File: config.mk
export PLATFORM = asap7
export DESIGN_NAME = qif_neuron_scheduler_flat
export DESIGN_NICKNAME = d
export VERILOG_FILES = /design/src/rtl/qif_neuron_scheduler_if.sv /design/src/rtl/qif_neuron_scheduler.sv /design/src/flat_wrapper.sv
export SDC_FILE = /design/constraint.sdc
export NUM_CORES = 1
export LEC_CHECK = 0
export ABC_AREA = 1
export BUFFER_PORTS_ARGS = -buffer_cell BUFx2_ASAP7_75t_R
export CAP_MARGIN = 20
export CORE_MARGIN = 3
export CORE_UTILIZATION = 53
export CORNER = WC
export DETAILED_ROUTE_END_ITERATION = 7
export GPL_TIMING_DRIVEN = 0
export PLACE_DENSITY = 0.73
export SLEW_MARGIN = 20
export SYNTH_ARGS = -nofsm -noshare
export SYNTH_HDL_FRONTEND = slang
export SYNTH_SLANG_ARGS = --single-unit
export TNS_END_PERCENT = 1
File: constraint.sdc
# times in ps, capacitances in fF
create_clock -name clk -period 630 [get_ports clk]
set_input_delay 31.5 -clock clk [delete_from_list [all_inputs] [get_ports clk]]
set_output_delay 31.5 -clock clk [all_outputs]
set_load 10 [all_outputs]
File: src/rtl/qif_neuron_scheduler_if.sv
// Datapath request/result channel between the QIF neuron scheduler and the
// 8-bit QIF arithmetic core.
//   dp_valid / dp_ready : request handshake, accepted when both are high
//   dp_v, dp_i          : membrane value and input current of the issued neuron
//   dp_done             : one-cycle result strobe from the core
//   dp_v_next, dp_spike : result, valid together with dp_done
// master = scheduler side, slave = arithmetic core side.
interface qif_neuron_scheduler_if;
    logic       dp_valid;
    logic       dp_ready;
    logic [7:0] dp_v;
    logic [7:0] dp_i;
    logic       dp_done;
    logic [7:0] dp_v_next;
    logic       dp_spike;

    modport master (
        output dp_valid, dp_v, dp_i,
        input  dp_ready, dp_done, dp_v_next, dp_spike
    );

    modport slave (
        input  dp_valid, dp_v, dp_i,
        output dp_ready, dp_done, dp_v_next, dp_spike
    );
endinterface

File: src/rtl/qif_neuron_scheduler.sv
// Time-multiplexes one 8-bit QIF update datapath across N_NEURONS virtual neurons.
// Each tick_start runs one sweep k = 0..N_NEURONS-1: issue (v[k], i[k]) to the
// datapath, wait for the result (bounded by WAIT_TIMEOUT cycles), write it back
// and record the spike. No arithmetic here; values are stored and forwarded.
// Ports:
//   clk, rst_n          clock, asynchronous active-low reset
//   ena                 low freezes all state and outputs
//   tick_start          one-cycle pulse starting a sweep (ignored unless idle)
//   busy, sweep_done    sweep in progress / one-cycle end-of-sweep pulse
//   spike_out           spike flags of the last completed sweep
//   err_timeout         sticky datapath timeout flag
//   cfg_we/addr/data    input current write, accepted only while idle
//   dp                  datapath channel (master modport)
// Optional feature: define QIF_REFRACTORY_EN to skip a neuron for REFRAC_TICKS
// sweeps after it spikes.
module qif_neuron_scheduler #(
    parameter int unsigned N_NEURONS    = 4,
    parameter logic [7:0]  V_RESET      = 8'd0,
    parameter int unsigned WAIT_TIMEOUT = 15,
    parameter int unsigned REFRAC_TICKS = 2,
    localparam int unsigned AW          = $clog2(N_NEURONS)
) (
    input  logic                   clk,
    input  logic                   rst_n,
    input  logic                   ena,
    input  logic                   tick_start,
    output logic                   busy,
    output logic                   sweep_done,
    output logic [N_NEURONS-1:0]   spike_out,
    output logic                   err_timeout,
    input  logic                   cfg_we,
    input  logic [AW-1:0]          cfg_addr,
    input  logic [7:0]             cfg_data,
    qif_neuron_scheduler_if.master dp
);

    if (N_NEURONS < 2 || N_NEURONS > 16 || WAIT_TIMEOUT < 1 || WAIT_TIMEOUT > 255 ||
        REFRAC_TICKS < 1 || REFRAC_TICKS > 7) begin : g_bad_params
        $error("qif_neuron_scheduler: parameter out of range");
    end

    localparam logic [AW:0]   NCount   = (AW + 1)'(N_NEURONS);
    localparam logic [AW-1:0] LastK    = AW'(N_NEURONS - 1);
    localparam logic [7:0]    WaitLast = 8'(WAIT_TIMEOUT - 1);

    typedef enum logic [2:0] {StIdle, StIssue, StWait, StWrite, StDone} state_e;

    state_e               state_q, state_d;
    logic [AW-1:0]        k_q, k_d;
    logic [7:0]           v_q [N_NEURONS];
    logic [7:0]           v_d [N_NEURONS];
    logic [7:0]           i_q [N_NEURONS];
    logic [7:0]           i_d [N_NEURONS];
    logic [N_NEURONS-1:0] shadow_q, shadow_d;
    logic [N_NEURONS-1:0] spike_out_q, spike_out_d;
    logic                 err_q, err_d;
    logic [7:0]           wait_q, wait_d;
    logic [7:0]           res_v_q, res_v_d;   // result held from WAIT into WRITE
    logic                 res_spk_q, res_spk_d;
    logic                 skip;               // current neuron bypasses the datapath

`ifdef QIF_REFRACTORY_EN
    localparam logic [2:0] RefracInit = 3'(REFRAC_TICKS);
    logic [2:0] rc_q [N_NEURONS];
    logic [2:0] rc_d [N_NEURONS];
    assign skip = (rc_q[k_q] != 3'd0);
`else
    assign skip = 1'b0;
`endif

    always_comb begin
        state_d     = state_q;
        k_d         = k_q;
        v_d         = v_q;
        i_d         = i_q;
        shadow_d    = shadow_q;
        spike_out_d = spike_out_q;
        err_d       = err_q;
        wait_d      = wait_q;
        res_v_d     = res_v_q;
        res_spk_d   = res_spk_q;
`ifdef QIF_REFRACTORY_EN
        rc_d        = rc_q;
`endif
        // Write lands before the sweep's first ISSUE, so a write alongside
        // tick_start is seen by this sweep.
        if (state_q == StIdle && cfg_we && {1'b0, cfg_addr} < NCount) begin
            i_d[cfg_addr] = cfg_data;
        end
        unique case (state_q)
            StIdle: begin
                if (tick_start) begin
                    state_d = StIssue;
                    k_d     = '0;
                end
            end
            StIssue: begin
                if (skip) begin
`ifdef QIF_REFRACTORY_EN
                    rc_d[k_q] = rc_q[k_q] - 3'd1;
`endif
                    res_v_d   = V_RESET;
                    res_spk_d = 1'b0;
                    state_d   = StWrite;
                end else if (dp.dp_ready) begin
                    wait_d  = '0;
                    state_d = StWait;
                end
            end
            StWait: begin
                if (dp.dp_done) begin
                    res_v_d   = dp.dp_v_next;
                    res_spk_d = dp.dp_spike;
                    state_d   = StWrite;
                end else if (wait_q == WaitLast) begin
                    res_v_d   = v_q[k_q];
                    res_spk_d = 1'b0;
                    err_d     = 1'b1;
                    state_d   = StWrite;
                end else begin
                    wait_d = wait_q + 8'd1;
                end
            end
            StWrite: begin
                v_d[k_q]      = res_spk_q ? V_RESET : res_v_q;
                shadow_d[k_q] = res_spk_q;
`ifdef QIF_REFRACTORY_EN
                if (res_spk_q) begin
                    rc_d[k_q] = RefracInit;
                end
`endif
                if (k_q == LastK) begin
                    spike_out_d = shadow_d;
                    state_d     = StDone;
                end else begin
                    k_d     = k_q + 1'b1;
                    state_d = StIssue;
                end
            end
            StDone: begin
                k_d     = '0;
                state_d = StIdle;
            end
            default: state_d = StIdle;
        endcase
    end

    always_ff @(posedge clk or negedge rst_n) begin
        if (!rst_n) begin
            state_q     <= StIdle;
            k_q         <= '0;
            shadow_q    <= '0;
            spike_out_q <= '0;
            err_q       <= 1'b0;
            wait_q      <= '0;
            res_v_q     <= '0;
            res_spk_q   <= 1'b0;
            for (int n = 0; n < N_NEURONS; n++) begin
                v_q[n] <= V_RESET;
                i_q[n] <= '0;
`ifdef QIF_REFRACTORY_EN
                rc_q[n] <= '0;
`endif
            end
        end else if (ena) begin
            state_q     <= state_d;
            k_q         <= k_d;
            v_q         <= v_d;
            i_q         <= i_d;
            shadow_q    <= shadow_d;
            spike_out_q <= spike_out_d;
            err_q       <= err_d;
            wait_q      <= wait_d;
            res_v_q     <= res_v_d;
            res_spk_q   <= res_spk_d;
`ifdef QIF_REFRACTORY_EN
            rc_q        <= rc_d;
`endif
        end
    end

    // Outputs decode registered state only, so they hold while ena is low.
    always_comb begin
        dp.dp_valid = 1'b0;
        dp.dp_v     = '0;
        dp.dp_i     = '0;
        if (state_q == StIssue) begin
            dp.dp_valid = !skip;
            dp.dp_v     = v_q[k_q];
            dp.dp_i     = i_q[k_q];
        end
    end

    assign busy        = (state_q != StIdle);
    assign sweep_done  = (state_q == StDone);
    assign spike_out   = spike_out_q;
    assign err_timeout = err_q;

endmodule

File: src/flat_wrapper.sv
// flat-port wrapper written by rule: the top's interface ports become plain ports
module qif_neuron_scheduler_flat 
#(
    parameter int unsigned N_NEURONS    = 4,
    parameter logic [7:0]  V_RESET      = 8'd0,
    parameter int unsigned WAIT_TIMEOUT = 15,
    parameter int unsigned REFRAC_TICKS = 2,
    localparam int unsigned AW          = $clog2(N_NEURONS)
)
  (clk, rst_n, ena, tick_start, busy, sweep_done, spike_out, err_timeout, cfg_we, cfg_addr, cfg_data, dp_dp_valid, dp_dp_v, dp_dp_i, dp_dp_ready, dp_dp_done, dp_dp_v_next, dp_dp_spike);
  qif_neuron_scheduler_if dp_i ();
  input  logic clk;
  input  logic rst_n;
  input  logic ena;
  input  logic tick_start;
  output logic busy;
  output logic sweep_done;
  output logic [N_NEURONS-1:0] spike_out;
  output logic err_timeout;
  input  logic cfg_we;
  input  logic [AW-1:0] cfg_addr;
  input  logic [7:0] cfg_data;
  output wire logic [$bits(dp_i.dp_valid)-1:0] dp_dp_valid;
  output wire logic [$bits(dp_i.dp_v)-1:0] dp_dp_v;
  output wire logic [$bits(dp_i.dp_i)-1:0] dp_dp_i;
  input wire logic [$bits(dp_i.dp_ready)-1:0] dp_dp_ready;
  input wire logic [$bits(dp_i.dp_done)-1:0] dp_dp_done;
  input wire logic [$bits(dp_i.dp_v_next)-1:0] dp_dp_v_next;
  input wire logic [$bits(dp_i.dp_spike)-1:0] dp_dp_spike;
  assign dp_dp_valid = dp_i.dp_valid;
  assign dp_dp_v = dp_i.dp_v;
  assign dp_dp_i = dp_i.dp_i;
  assign dp_i.dp_ready = dp_dp_ready;
  assign dp_i.dp_done = dp_dp_done;
  assign dp_i.dp_v_next = dp_dp_v_next;
  assign dp_i.dp_spike = dp_dp_spike;
  qif_neuron_scheduler #(.N_NEURONS(N_NEURONS), .V_RESET(V_RESET), .WAIT_TIMEOUT(WAIT_TIMEOUT), .REFRAC_TICKS(REFRAC_TICKS)) u_core (.clk(clk), .rst_n(rst_n), .ena(ena), .tick_start(tick_start), .busy(busy), .sweep_done(sweep_done), .spike_out(spike_out), .err_timeout(err_timeout), .cfg_we(cfg_we), .cfg_addr(cfg_addr), .cfg_data(cfg_data), .dp(dp_i));
endmodule
* Yosys cells after proc, flatten, opt, wreduce, memory -nomap -nowiden *
Index checks and enable logic that the tools add are counted.

cells by class
  multiplexer cells = 36
  add/sub/neg operators = 2
  magnitude comparators = 6
  equal/unequal tests = 12
  bitwise operators = 3
  reductions and logical operators = 17

operators by type and width
  kind                   count
  $mux W8                14
  $bwmux W32             2
  $bmux W8 S2            2
  $demux W8 S2           2
  $pmux W8 S2            1
  $mux W3                5
  $pmux W3 S4            1
  $reduce_and A4 Y1      3
  $ne A2 B2 Y1 const B   5
  $add A8 B1 Y8 const B  1
  $eq A8 B4 Y1 const B   1
  $eq A3 B2 Y1 const B   2
  $ge A3 B3 Y1 const B   2
  $lt A3 B1 Y1 const B   2
  $not A2 Y3             2
  $pmux W2 S3            1
  $reduce_and A3 Y1      2
  $reduce_bool A3 Y1     2
  $reduce_and A5 Y1      1
  $bwmux W4              1
  $logic_and A1 B1 Y1    4
  $mux W1                4
  $mux W2                2
  $reduce_and A2 Y1      2
  11 further kinds       12

storage, ports and cells
  bits of input ports = 26
  word-level logic and storage cells = 92
  flip-flop bits (word level) = 95

* Depth between registers and ports, before layout *
Gate-level depths: netlist of run 1.

  depth after elaboration = 6
  gate-level depth with buffers = 9
  mapped depth without buffers = 8

* Worst setup path after synthesis of run 1 *
No wires, ideal clock.

  path type = reg2out
  start = register u_core.state_q[0]
  end = output dp_dp_i[0]
  data arrival time = 408.7 ps
  path slack = 189.8 ps
  cell stages (with the launch flop) = 6
  path through = DFFASRHQNx1 -> INVx1 -> NAND3x1 -> INVx1 -> BUFx2 -> OA21x2

between the ends
  longest elaborated chain between the ends = 2

ends and longest elaborated chain
  item                      line                         text
  start: declaration        qif_neuron_scheduler.sv:48   state_e state_q, state_d;
  start signal: assignment  qif_neuron_scheduler.sv:150  state_q <= StIdle;
  start signal: assignment  qif_neuron_scheduler.sv:166  state_q <= state_d;
  $eq A3 B1 Y1              qif_neuron_scheduler.sv:187  if (state_q == StIssue) begin
  $mux W8                   qif_neuron_scheduler.sv:187
  end: declaration          flat_wrapper.sv:25           output wire logic [$bits(dp_i.dp_i)-1:0] dp_dp_i;

No other way between the ends.

* Final worst setup path of run 1 *
  start = register u_core.k_q[1]
  end = output dp_dp_v[6]

between the ends
  longest elaborated chain between the ends = 5

ends and longest elaborated chain
  item                                         line                         text
  start: declaration                           qif_neuron_scheduler.sv:49   logic [AW-1:0] k_q, k_d;
  start signal: assignment                     qif_neuron_scheduler.sv:167  k_q <= k_d;
  $not A2 Y3 (implied by the code)             qif_neuron_scheduler.sv:189  dp.dp_v = v_q[k_q];
  $bmux W8 S2                                  qif_neuron_scheduler.sv:189
  $mux W8 (implied by the code) (2 in series)  qif_neuron_scheduler.sv:189
  $mux W8                                      qif_neuron_scheduler.sv:187
  end: declaration                             flat_wrapper.sv:24           output wire logic [$bits(dp_i.dp_v)-1:0] dp_dp_v;

No other way between the ends. The select of a mux whose other input is x is not followed.

==> results of run 1 <==
-- routing by layer --
metal | vias up | part of all wire (%) | global-route usage (%)
M7 | - | 0 | 0
M6 | 0 | 0 | 0
M5 | 0 | 3.6 | 1.78
M4 | 58 | 9.1 | 2.17
M3 | 268 | 53 | 13.7
M2 | 3359 | 34 | 13.1
M1 | 2256 | - | -
-- layout by cell type (no fill, tap or decap) --
cell                     count
NAND3x1_ASAP7_75t_R         38
NAND2x2_ASAP7_75t_R          3
AOI22x1_ASAP7_75t_R         13
NOR3x1_ASAP7_75t_R           3
INVx6_ASAP7_75t_R            1
NOR2x1_ASAP7_75t_R          29
INVx2_ASAP7_75t_R            4
AND2x4_ASAP7_75t_R           1
AND4x1_ASAP7_75t_R           3
INVx3_ASAP7_75t_R            1
BUFx4f_ASAP7_75t_R           1
TIEHIx1_ASAP7_75t_R         94
INVx1_ASAP7_75t_R           98
OA21x2_ASAP7_75t_R          37
DFFASRHQNx1_ASAP7_75t_R     94
XOR2x2_ASAP7_75t_R           1
BUFx4_ASAP7_75t_R           11
AND3x1_ASAP7_75t_R           5
BUFx16f_ASAP7_75t_R          2
INVx4_ASAP7_75t_R            3
AND3x4_ASAP7_75t_R           1
OAI21x1_ASAP7_75t_R         86
NOR2x2_ASAP7_75t_R           5
AO22x1_ASAP7_75t_R          16
BUFx8_ASAP7_75t_R            2
BUFx3_ASAP7_75t_R            6
AO21x2_ASAP7_75t_R           1
BUFx5_ASAP7_75t_R            1
BUFx12f_ASAP7_75t_R          1
OR3x1_ASAP7_75t_R            8
NAND2x1_ASAP7_75t_R         89
AND2x2_ASAP7_75t_R          23
AO21x1_ASAP7_75t_R          12
AOI21x1_ASAP7_75t_R         11
OR2x2_ASAP7_75t_R            1
BUFx6f_ASAP7_75t_R          11
OR4x1_ASAP7_75t_R            1
BUFx2_ASAP7_75t_R           87
-- worst paths after layout --
check | start | to
worst min-delay path | dp_dp_done | u_core.res_v_q[5]
worst max register to register | u_core.state_q[2] | u_core.wait_q[2]
max in group asynchronous | rst_n | u_core.v_q[29]
worst max-delay path | u_core.k_q[1] | dp_dp_v[6]
worst min register to register | u_core.v_q[25] | u_core.v_q[25]
min in group asynchronous | rst_n | u_core.shadow_q[1]
-- cell type report --
cell class,count,share of cell area (%)
multi-input combinational,387,42.1
clock inverter,2,0.188
inverter,105,4.74
tap,92,2.66
buffer,33,3.55
clock buffer,14,1.47
sequential,94,35.3
timing repair buffer,75,5.95
tie,94,4.07
-- state kept, by name, summed over array words and instances (netlist names) --
signal	cells
u_core.err_timeout	1
u_core.i_q	32
u_core.k_q	2
u_core.res_spk_q	1
u_core.res_v_q	8
u_core.shadow_q	3
u_core.spike_out	4
u_core.state_q	3
u_core.v_q	32
u_core.wait_q	8
-- worst register-to-register path, stage delays in order (launching register included) --
cell and delay [ps]:
DFFASRHQNx1_ASAP7_75t_R 139, NAND2x2_ASAP7_75t_R 60, NOR2x2_ASAP7_75t_R 36, INVx1_ASAP7_75t_R 40, AOI21x1_ASAP7_75t_R 30, NAND2x1_ASAP7_75t_R 77, OAI21x1_ASAP7_75t_R 36, OAI21x1_ASAP7_75t_R 18
-- per-stage QoR --
| stage | total power [mW] | utilization [%] |
|---|---|---|
| 3_3_place_gp | 0.562 | 61.1 |
| 6_report | 0.644 | 63.8 |
| 5_1_grt | 0.671 | 63.8 |
| 4_1_cts | 0.647 | 63.7 |
| 3_5_place_dp | 0.568 | 61.5 |
| 2_1_floorplan | 0.515 | - |
-- what timing repair did --
item,4_1_cts,5_1_grt
endpoints found under the hold margin,137,5
hold buffers,25,1
setup buffers,0,0
-- where the power goes --
group	switching, mW	internal [mW]
registers	0.0233	0.203
logic	0.219	0.119
clock network	0.0458	0.0336
-- kinds of logic (layout without fill, tap and decap cells) --
kind of cell	count (synthesis)	after routing	synth area share, %
AOI/OAI and AO/OA	176	176	23.4
buffers and inverters	138	229	9.67
other	1	94	0.0506
DFF	94	94	41.2
xor gates and xnor gates	1	1	0.185
and+or+nand+nor	210	210	25.5
==> flow_metrics.py, run 1 <==
metrics = {
    "sta": {
        "relSlewSlack_pct": 47.6,
        "finalMaxSlewViolations": 0,
        "max_freq_mhz": 1670,
        "report.final.hold_viol_count": 0,
        "grt_setup_unrepaired": "no",
        "worst_slew_pin_tran_ps": 168,
        "hold_slack_ps": 7.47,
        "setup_viol": 0,
        "fin_crit_ps": 599,
        "fin_skew_ps": 8.14,
        "setup-tns-final_ps": 0,
        "timing.final.crit_share_pct": 95.1,
        "postLayoutSetupSlackWorst_ps": 30.6,
    },
    "yosys": {
        "synth-seq-cells": 94,
        "postSynthAreaPerCell_um2": 0.140,
        "yosys.cell_count.top_type": "INVx1_ASAP7_75t_R",
        "synth.cell_area_um2": 86.5,
        "synth_cell_types": 33,
        "postSynth.topFlopCell": "DFFASRHQNx1_ASAP7_75t_R",
        "netlist_instances": 620,
        "synthTopCellsByArea": "DFFASRHQNx1_ASAP7_75t_R 41%, OAI21x1_ASAP7_75t_R 12%, NAND2x1_ASAP7_75t_R 9.0%",
        "seq_area_frac_synth_pct": 41.2,
        "post_synth_most_frequent_cells": "98 x INVx1_ASAP7_75t_R, 94 x DFFASRHQNx1_ASAP7_75t_R, 89 x NAND2x1_ASAP7_75t_R, 86 x OAI21x1_ASAP7_75t_R, 38 x NAND3x1_ASAP7_75t_R",
        "async_reset_ff_share_pct": 100,
        "synth-warning-count": 1,
        "synth_area_leader_cell": "DFFASRHQNx1_ASAP7_75t_R",
        "netlist.area_leader.share_pct": 41.2,
    },
    "setup_path": {
        "worst_setup_path_start_kind": "flop",
        "critical_path_sink_type": "primary output",
        "r2r_setup_slack_ps": 157,
        "crit_path_cell_trace": "BUFx6f, NOR2x1, BUFx2, AOI22x1, NAND2x1, AND2x2, BUFx2",
        "worstPathBufferInverterCount": 3,
        "crit_path_top_delay_cell": "DFFASRHQNx1_ASAP7_75t_R",
        "critical_path_cell_count": 7,
        "critical_path_arrival_ps": 568,
        "path_class": "reg -> out",
        "timing.reg2reg.worst_path_depth": 7,
        "cpMostUsedCell": "BUFx2_ASAP7_75t_R",
        "timing.critical_path.required_ps": 599,
        "worst_path_dominant_cell_family": "buffers and inverters",
        "critPathMaxFanout": 10,
        "critPathMaxStageDelay_ps": 99,
    },
    "clock_network": {
        "post_cts_resized": 0,
        "cts_tree": "done",
        "worstSkewPairLatency_ps": 97,
        "root_buffer": "BUFx4_ASAP7_75t_R",
        "cts_buffers": 9,
        "cts_buffer_depth": 2,
        "worst_setup_hold_path_clk_slew_ps": 43,
        "cts-htree-levels": 3,
        "cts_sinks": 94,
    },
    "final_layout": {
        "stdcell_area_um2": 101,
        "syn2layout_area_growth_pct": 16.7,
        "finalNetCount": 825,
        "layoutNonFillerInstCount": 896,
        "multi_input_area_um2": 42.5,
        "antenna_cells": 0,
        "post_route_cells_drive_above_1_share_pct": 25.4,
        "regArea_um2": 35.6,
        "filler_cell_count": 814,
    },
    "drt": {
        "wl_m4_um": 163,
        "drt_wl_cell_um": 2.00,
        "detail_route.vias_per_cell": 6.63,
        "post_detailed_route_drc_marker_count": 0,
        "postRouteAntennaNets": 0,
        "dr.pass1.iters": 4,
        "num_vias": 5941,
        "dr.first_iter.drc_count": 108,
        "wirelength_um": 1790,
        "wl_on_m2_um": 614,
        "detailroute.wirelength.m3_um": 950,
    },
    "grt": {
        "globalRoute.totalOverflow": 0,
        "grt_pass1_wl_um": 2870,
        "grtUsageTotal_pct": 6.36,
        "pin_count_of_the_biggest_net_entering_global_routing": 38,
        "first_global_vias": 5674,
    },
    "floorplanning": {
        "die-area_um2": 353,
        "floorplan.initialDensity_pct": 54.7,
        "dieWidth_um": 18.8,
        "i_o_pin_cnt": 50,
        "fp-row-count": 46,
        "die_y_um": 18.8,
        "design.core.area_um2": 158,
    },
    "run_status": {
        "run_status": "complete, no violations",
    },
    "placed_design": {
        "post_dp_cell_area_um2": 97.4,
        "post-place-cells": 854,
        "gp_congestion": 0.536,
        "portBuffers": 47,
        "dp_worst_setup_slack_ps": 149,
        "place.detailed.hpwl_um": 1360,
    },
    "hold_path": {
        "worstHoldPathCells": 4,
        "timing.hold.worst.class": "in -> reg",
    },
    "power": {
        "cellLeakagePower_nw": 959,
        "p_per_area_nw_per_um2": 6380,
        "worst_ir_drop_vdd_mv": 1.63,
    },
    "run": {
        "timing.max_cap.violations": 0,
    },
}
(Power assumes the default switching activity.)
==> run 2, diff against run 1 <==
Settings changed: CORE_UTILIZATION 53 to 55, PLACE_DENSITY 0.73 to 0.76.
==> flow_metrics.py, run 2 (synthesis gave the netlist of run 1 again) <==
metrics = {
    "clock_network": {
        "cts_buffer_depth": 2,
        "post_cts_resized": 0,
        "cts_tree": "done",
        "cts_post_setup_buffers_inserted": 0,
        "cts_buffers": 9,
        "worst_setup_hold_path_clk_slew_ps": 39,
        "cts_sinks": 94,
        "cts-htree-levels": 3,
        "worstSkewPairLatency_ps": 95,
        "root_buffer": "BUFx4_ASAP7_75t_R",
    },
    "setup_path": {
        "path_class": "reg -> out",
        "worstReg2RegEnd": "u_core.res_spk_q",
        "crit_path_top_delay_cell": "DFFASRHQNx1_ASAP7_75t_R",
        "r2r_setup_slack_ps": 156,
        "critPathMaxFanout": 10,
        "crit_path_cell_trace": "BUFx6f, NOR2x1, BUFx2, AOI22x1, NAND2x1, AND2x2, BUFx2",
        "cpMostUsedCell": "BUFx2_ASAP7_75t_R",
        "critPathMaxStageDelay_ps": 98,
        "critical_path_sink_type": "primary output",
        "critical_path_arrival_ps": 565,
        "timing.critical_path.required_ps": 599,
        "startpoint_of_the_worst_slack_reg_to_reg_timing_path": "u_core.wait_q[0]",
        "timing.reg2reg.worst_path_depth": 7,
        "worst_setup_path_start_kind": "flop",
    },
    "drt": {
        "drt_wl_cell_um": 2.04,
        "wirelength_um": 1820,
        "post_detailed_route_drc_marker_count": 0,
        "num_vias": 5967,
        "postRouteAntennaNets": 0,
        "dr.pass1.iters": 3,
        "dr.first_iter.drc_count": 61,
        "detail_route.vias_per_cell": 6.70,
    },
    "floorplanning": {
        "die-area_um2": 344,
        "design.core.area_um2": 152,
        "fp-row-count": 45,
        "i_o_pin_cnt": 50,
        "die_y_um": 18.5,
        "dieWidth_um": 18.5,
        "floorplan.initialDensity_pct": 57.1,
    },
    "grt": {
        "pin_count_of_the_biggest_net_entering_global_routing": 40,
        "first_global_vias": 5689,
        "grtUsageTotal_pct": 6.42,
        "globalRoute.totalOverflow": 0,
        "grt_pass1_wl_um": 2840,
    },
    "final_layout": {
        "regArea_um2": 35.6,
        "multi_input_area_um2": 42.5,
        "layout.cells.most_common_list": "98 x INVx1_ASAP7_75t_R, 94 x DFFASRHQNx1_ASAP7_75t_R, 94 x TIEHIx1_ASAP7_75t_R",
        "most_common_cell_after_layout_fill_and_taps_aside": "INVx1_ASAP7_75t_R",
        "biggest_registers_after_layout": "u_core.i_q: 32 flops, u_core.v_q: 32 flops",
        "post_route_cells_drive_above_1_share_pct": 25.1,
        "filler_cell_count": 799,
        "syn2layout_area_growth_pct": 16.3,
        "finalNetCount": 824,
        "antenna_cells": 0,
    },
    "sta": {
        "worst_slew_pin_tran_ps": 166,
        "timing.final.crit_share_pct": 94.7,
        "setup-tns-final_ps": 0,
        "max_freq_mhz": 1680,
        "grt_setup_unrepaired": "no",
        "finalMaxSlewViolations": 0,
        "relSlewSlack_pct": 48.0,
        "report.final.hold_viol_count": 0,
        "fin_crit_ps": 597,
        "setup_viol": 0,
        "fin_skew_ps": 6.30,
    },
    "run": {
        "timing.max_cap.violations": 0,
    },
    "placed_design": {
        "portBuffers": 47,
        "gp_congestion": 0.564,
        "place.detailed.hpwl_um": 1360,
    },
    "run_status": {
        "run_status": "complete, no violations",
    },
    "power": {
        "worst_ir_drop_vdd_mv": 1.99,
        "cellLeakagePower_nw": 955,
        "p_per_area_nw_per_um2": 6390,
        "design_power_total_uw": 643,
    },
    "hold_path": {
        "timing.hold.worst.class": "in -> async",
    },
}
==> run 2: cell types whose count changed in the layout (fill, tap and decap cells not counted), sizes merged <==
| cell | previous run | this run |
|---|---|---|
| BUF | 122 | 120 |
| INV | 107 | 106 |
==> run 2: layer usage <==
layer / global-route usage [%] / routed length (um) / vias up
M4: 1.62 / 163 / 61
M1: - / - / 2252
M7: 0 / 0 / -
M6: 0 / 0 / 0
M5: 2.44 / 83 / 0
M3: 13.8 / 952 / 313
M2: 13.1 / 622 / 3341
==> run 2: what timing repair did <==
action / in CTS / in global routing
hold endpoints to repair: 103 / 1
hold buffers: 24 / 1
setup endpoints to repair: 0 / 0
==> run 2: power by group <==
group / total [mW] / internal (mW) / switching, mW
combinational: 0.342 / 0.119 / 0.222
clock: 0.0749 / 0.0314 / 0.0434
sequential: 0.226 / 0.203 / 0.0230
total: 0.643 / 0.353 / 0.289
==> run 2: area by class of cell <==
| type | count | share of cell area [%] |
|---|---|---|
| inverters | 105 | 4.75 |
| multi-input cells | 387 | 42.2 |
| tie cells | 94 | 4.09 |
| clock buffers | 13 | 1.41 |
| plain buffers | 33 | 3.56 |
| repair buffers | 74 | 5.90 |
| well taps | 90 | 2.61 |
| clock inverters | 1 | 0.0725 |
| flip-flops and latches | 94 | 35.4 |
==> run 2: critical path, delay by kind of cell, from the launching register on <==
kind,cells,cell delay (ps)
buf+inv,3,184
simple gates,3,158
compound gates,1,27
flops,1,98
==> run 2: stage by stage <==
step | hold WS (ps) | cells | area (um^2) | setup WS, ps | util, %
after floorplan | 3.25 | 713 | 90.6 | 190 | -
after global placement | 82.9 | 850 | 96.6 | 143 | 63.8
after detailed placement | 46.3 | 852 | 97.3 | 138 | 64.2
after CTS | 0.797 | 890 | 101 | 28.0 | 66.3
after global routing | 2.56 | 891 | 101 | 6.17 | 66.4
final | 4.33 | 891 | 101 | 33.4 | 66.4
==> run 2: how the worst max path moves through the flow <==
stage | end | slack [ps] | cells after the start | start
2_1_floorplan | dp_dp_i[0] | 190 | 5 | u_core.state_q[0]
3_3_place_gp | dp_dp_v[6] | 143 | 7 | u_core.k_q[1]
3_5_place_dp | dp_dp_v[5] | 138 | 7 | u_core.k_q[1]
4_1_cts | dp_dp_v[5] | 28 | 7 | u_core.k_q[1]
5_1_grt | dp_dp_v[5] | 6 | 7 | u_core.k_q[1]
6_report | dp_dp_v[6] | 33 | 7 | u_core.k_q[1]
==> run 3, diff against run 2 <==
Settings changed: ABC_AREA 1 to default, CORE_UTILIZATION 55 to 57, PLACE_DENSITY 0.76 to 0.78.
==> flow_metrics.py, run 3 <==
metrics = {
    "floorplanning": {
        "floorplan.initialDensity_pct": 58.7,
        "fp-row-count": 42,
        "die-area_um2": 311,
        "i_o_pin_cnt": 50,
        "die_y_um": 17.6,
        "dieWidth_um": 17.6,
        "design.core.area_um2": 132,
    },
    "yosys": {
        "area_fraction_in_compound_gates_after_synthesis_pct": 22.8,
        "netlist_instances": 538,
        "netlist.area_leader.share_pct": 46.1,
        "synth_cell_types": 31,
        "async_reset_ff_share_pct": 100,
        "synth_area_leader_cell": "DFFASRHQNx1_ASAP7_75t_R",
        "yosys.area_share.xor_xnor_pct": 0,
        "synth-warning-count": 1,
        "synth.cell_area_um2": 77.2,
        "post_synth_most_frequent_cells": "94 x DFFASRHQNx1_ASAP7_75t_R, 83 x NOR2x1_ASAP7_75t_R, 53 x AO21x1_ASAP7_75t_R, 40 x INVx1_ASAP7_75t_R",
        "synth-seq-cells": 94,
        "seq_area_frac_synth_pct": 46.1,
        "postSynth.topFlopCell": "DFFASRHQNx1_ASAP7_75t_R",
        "postSynthAreaPerCell_um2": 0.144,
        "synth_simple_gate_area_share_pct": 22.5,
        "post_synthesis_share_of_cell_area_spent_on_full_adders_half_adders_and_majority_gates_pct": 0,
        "yosys.cell_count.top_type": "DFFASRHQNx1_ASAP7_75t_R",
        "synthTopCellsByArea": "DFFASRHQNx1_ASAP7_75t_R 46%, NOR2x1_ASAP7_75t_R 9.4%, AO21x1_ASAP7_75t_R 6.0%",
        "main_combinational_cell_family_by_area_after_synthesis": "compound AO/OA/AOI/OAI gates",
    },
    "drt": {
        "dr.first_iter.drc_count": 118,
        "wirelength_um": 1630,
        "dr.pass1.iters": 4,
        "detail_route.vias_per_cell": 6.79,
        "post_detailed_route_drc_marker_count": 0,
        "dr.max_layer_used": "M5",
        "wl_m4_um": 176,
        "postRouteAntennaNets": 0,
        "num_vias": 5538,
        "wl_on_m2_um": 556,
        "drt_wl_cell_um": 2.00,
        "detailroute.wirelength.m3_um": 826,
    },
    "final_layout": {
        "finalNetCount": 753,
        "most_common_cell_after_layout_fill_and_taps_aside": "BUFx2_ASAP7_75t_R",
        "syn2layout_area_growth_pct": 19.6,
        "layout.cells.most_common_list": "98 x BUFx2_ASAP7_75t_R, 94 x DFFASRHQNx1_ASAP7_75t_R, 94 x TIEHIx1_ASAP7_75t_R",
        "post_route_cells_drive_above_1_share_pct": 34.6,
        "antenna_cells": 0,
        "biggest_registers_after_layout": "u_core.i_q: 32 flops, u_core.v_q: 32 flops",
    },
    "sta": {
        "fin_skew_ps": 7.17,
        "setup-tns-final_ps": 0,
        "relSlewSlack_pct": 49.0,
        "grt_setup_unrepaired": "no",
        "setup_viol": 0,
        "worst_slew_pin_tran_ps": 163,
        "fin_crit_ps": 568,
        "postLayoutSetupSlackWorst_ps": 62.4,
        "timing.final.crit_share_pct": 90.1,
        "max_freq_mhz": 1760,
        "report.final.hold_viol_count": 0,
        "finalMaxSlewViolations": 0,
    },
    "setup_path": {
        "setup.worst_path.end": "dp_dp_v[5]",
        "worstSetupStartpoint": "u_core.k_q[0]",
        "critical_path_sink_type": "primary output",
        "worstReg2RegEnd": "u_core.v_q[19]",
        "critPathMaxFanout": 10,
        "r2r_setup_slack_ps": 186,
        "worst_setup_path_start_kind": "flop",
        "path_class": "reg -> out",
        "timing.critical_path.required_ps": 599,
        "startpoint_of_the_worst_slack_reg_to_reg_timing_path": "u_core.state_q[0]",
        "critical_path_arrival_ps": 536,
        "timing.reg2reg.worst_path_depth": 7,
    },
    "placed_design": {
        "portBuffers": 48,
        "gp_congestion": 0.574,
        "dp_worst_setup_slack_ps": 175,
        "place.detailed.hpwl_um": 1230,
    },
    "clock_network": {
        "cts_post_setup_buffers_inserted": 0,
        "worst_setup_hold_path_clk_slew_ps": 42,
        "worstSkewPairLatency_ps": 96,
        "cts_sinks": 94,
        "cts_tree": "done",
        "cts_buffers": 9,
        "root_buffer": "BUFx4_ASAP7_75t_R",
        "cts_buffer_depth": 2,
        "cts-htree-levels": 3,
    },
    "grt": {
        "globalRoute.totalOverflow": 0,
        "pin_count_of_the_biggest_net_entering_global_routing": 33,
        "first_global_vias": 5090,
        "grtUsageTotal_pct": 6.42,
        "grt_pass1_wl_um": 2570,
    },
    "power": {
        "net-switching-power_uw": 313,
        "worst_ir_drop_vdd_mv": 2.90,
        "power.share.switching_pct": 41.4,
        "p_per_area_nw_per_um2": 8190,
        "share_seq_of_total_power_pct": 35.7,
        "comb_power_share_pct": 53.7,
        "cellLeakagePower_nw": 960,
        "share_clk_of_total_power_pct": 10.6,
        "cell_internal_power_uw": 443,
    },
    "hold_path": {
        "timing.hold.worst.class": "in -> reg",
    },
    "run_status": {
        "run_status": "complete, no violations",
    },
    "run": {
        "timing.max_cap.violations": 0,
    },
}
## run 3: worst min-delay path by stage
stage                      from             endpoint  slack (ps)  depth (start not counted)
global placement    cfg_data[2]       u_core.i_q[26]          75                          2
detailed placement        rst_n  u_core.spike_out[0]          42                          1
CTS                 dp_dp_spike     u_core.res_spk_q           5                          4
finish              dp_dp_spike     u_core.res_spk_q           9                          4
global route        dp_dp_spike     u_core.res_spk_q           2                          4
floorplan                 rst_n   u_core.err_timeout           3                          0
## run 3: repair_timing
| action | 4_1_cts | 5_1_grt |
|---|---|---|
| endpoints found under the hold margin | 86 | 0 |
| endpoints found under the setup margin | 0 | 0 |
| hold buffers | 34 | 0 |
| gates resized for setup | 0 | 0 |
## run 3: cell families (layout without fill, tap and decap cells)
group / Yosys count / in the layout
other cells: 1 / 94
buf+inv: 81 / 182
simple gates: 194 / 194
compound gates: 168 / 168
flops: 94 / 94
## run 3: worst max-delay path: stages, from the launching register on
cell and delay (ps):
DFFASRHQNx1_ASAP7_75t_R 91, BUFx3_ASAP7_75t_R 45, INVx2_ASAP7_75t_R 32, BUFx2_ASAP7_75t_R 74, AO21x1_ASAP7_75t_R 55, NOR2x1_ASAP7_75t_R 20, AO21x1_ASAP7_75t_R 36, AND2x2_ASAP7_75t_R 29
BUFx2_ASAP7_75t_R 54
## run 3: power by group through the flow
stage	registers [mW]	logic (mW)	clock network (mW)
finish	0.270	0.407	0.0800
global route	0.274	0.424	0.0849
CTS	0.270	0.407	0.0803
detailed placement	0.274	0.402	0
global placement	0.273	0.398	0
floorplan	0.268	0.344	0
## run 3: area by class of cell
| cell class | instances | area, um^2 |
|---|---|---|
| Fill cell | 723 | 39.3 |
| Tap cell | 84 | 2.45 |
| Sequential cell | 94 | 35.6 |
| Clock buffer | 14 | 1.55 |
| Buffer | 39 | 4.67 |
| Tie cell | 94 | 4.11 |
| Clock inverter | 2 | 0.160 |
| Inverter | 42 | 1.87 |
| Multi-Input combinational cell | 362 | 35.0 |
| Timing Repair Buffer | 85 | 6.93 |
## run 3: per-stage QoR
stage	util (%)	hold WS [ps]	power, mW	cells	cell area, um^2
CTS	70.2	4.83	0.758	816	92.4
detailed placement	67.0	42.2	0.676	766	88.2
floorplan	-	3.25	0.612	631	81.3
global route	70.2	1.52	0.783	816	92.4
global placement	66.3	75.0	0.671	763	87.2
finish	70.2	8.66	0.757	816	92.4
## run 3: metal layers
| layer | vias to the layer above | global-route usage, % |
|---|---|---|
| M3 | 351 | 13.4 |
| M6 | 0 | 0 |
| M7 | - | 0 |
| M5 | 0 | 2.36 |
| M2 | 3059 | 13.5 |
| M1 | 2075 | - |
| M4 | 53 | 1.87 |
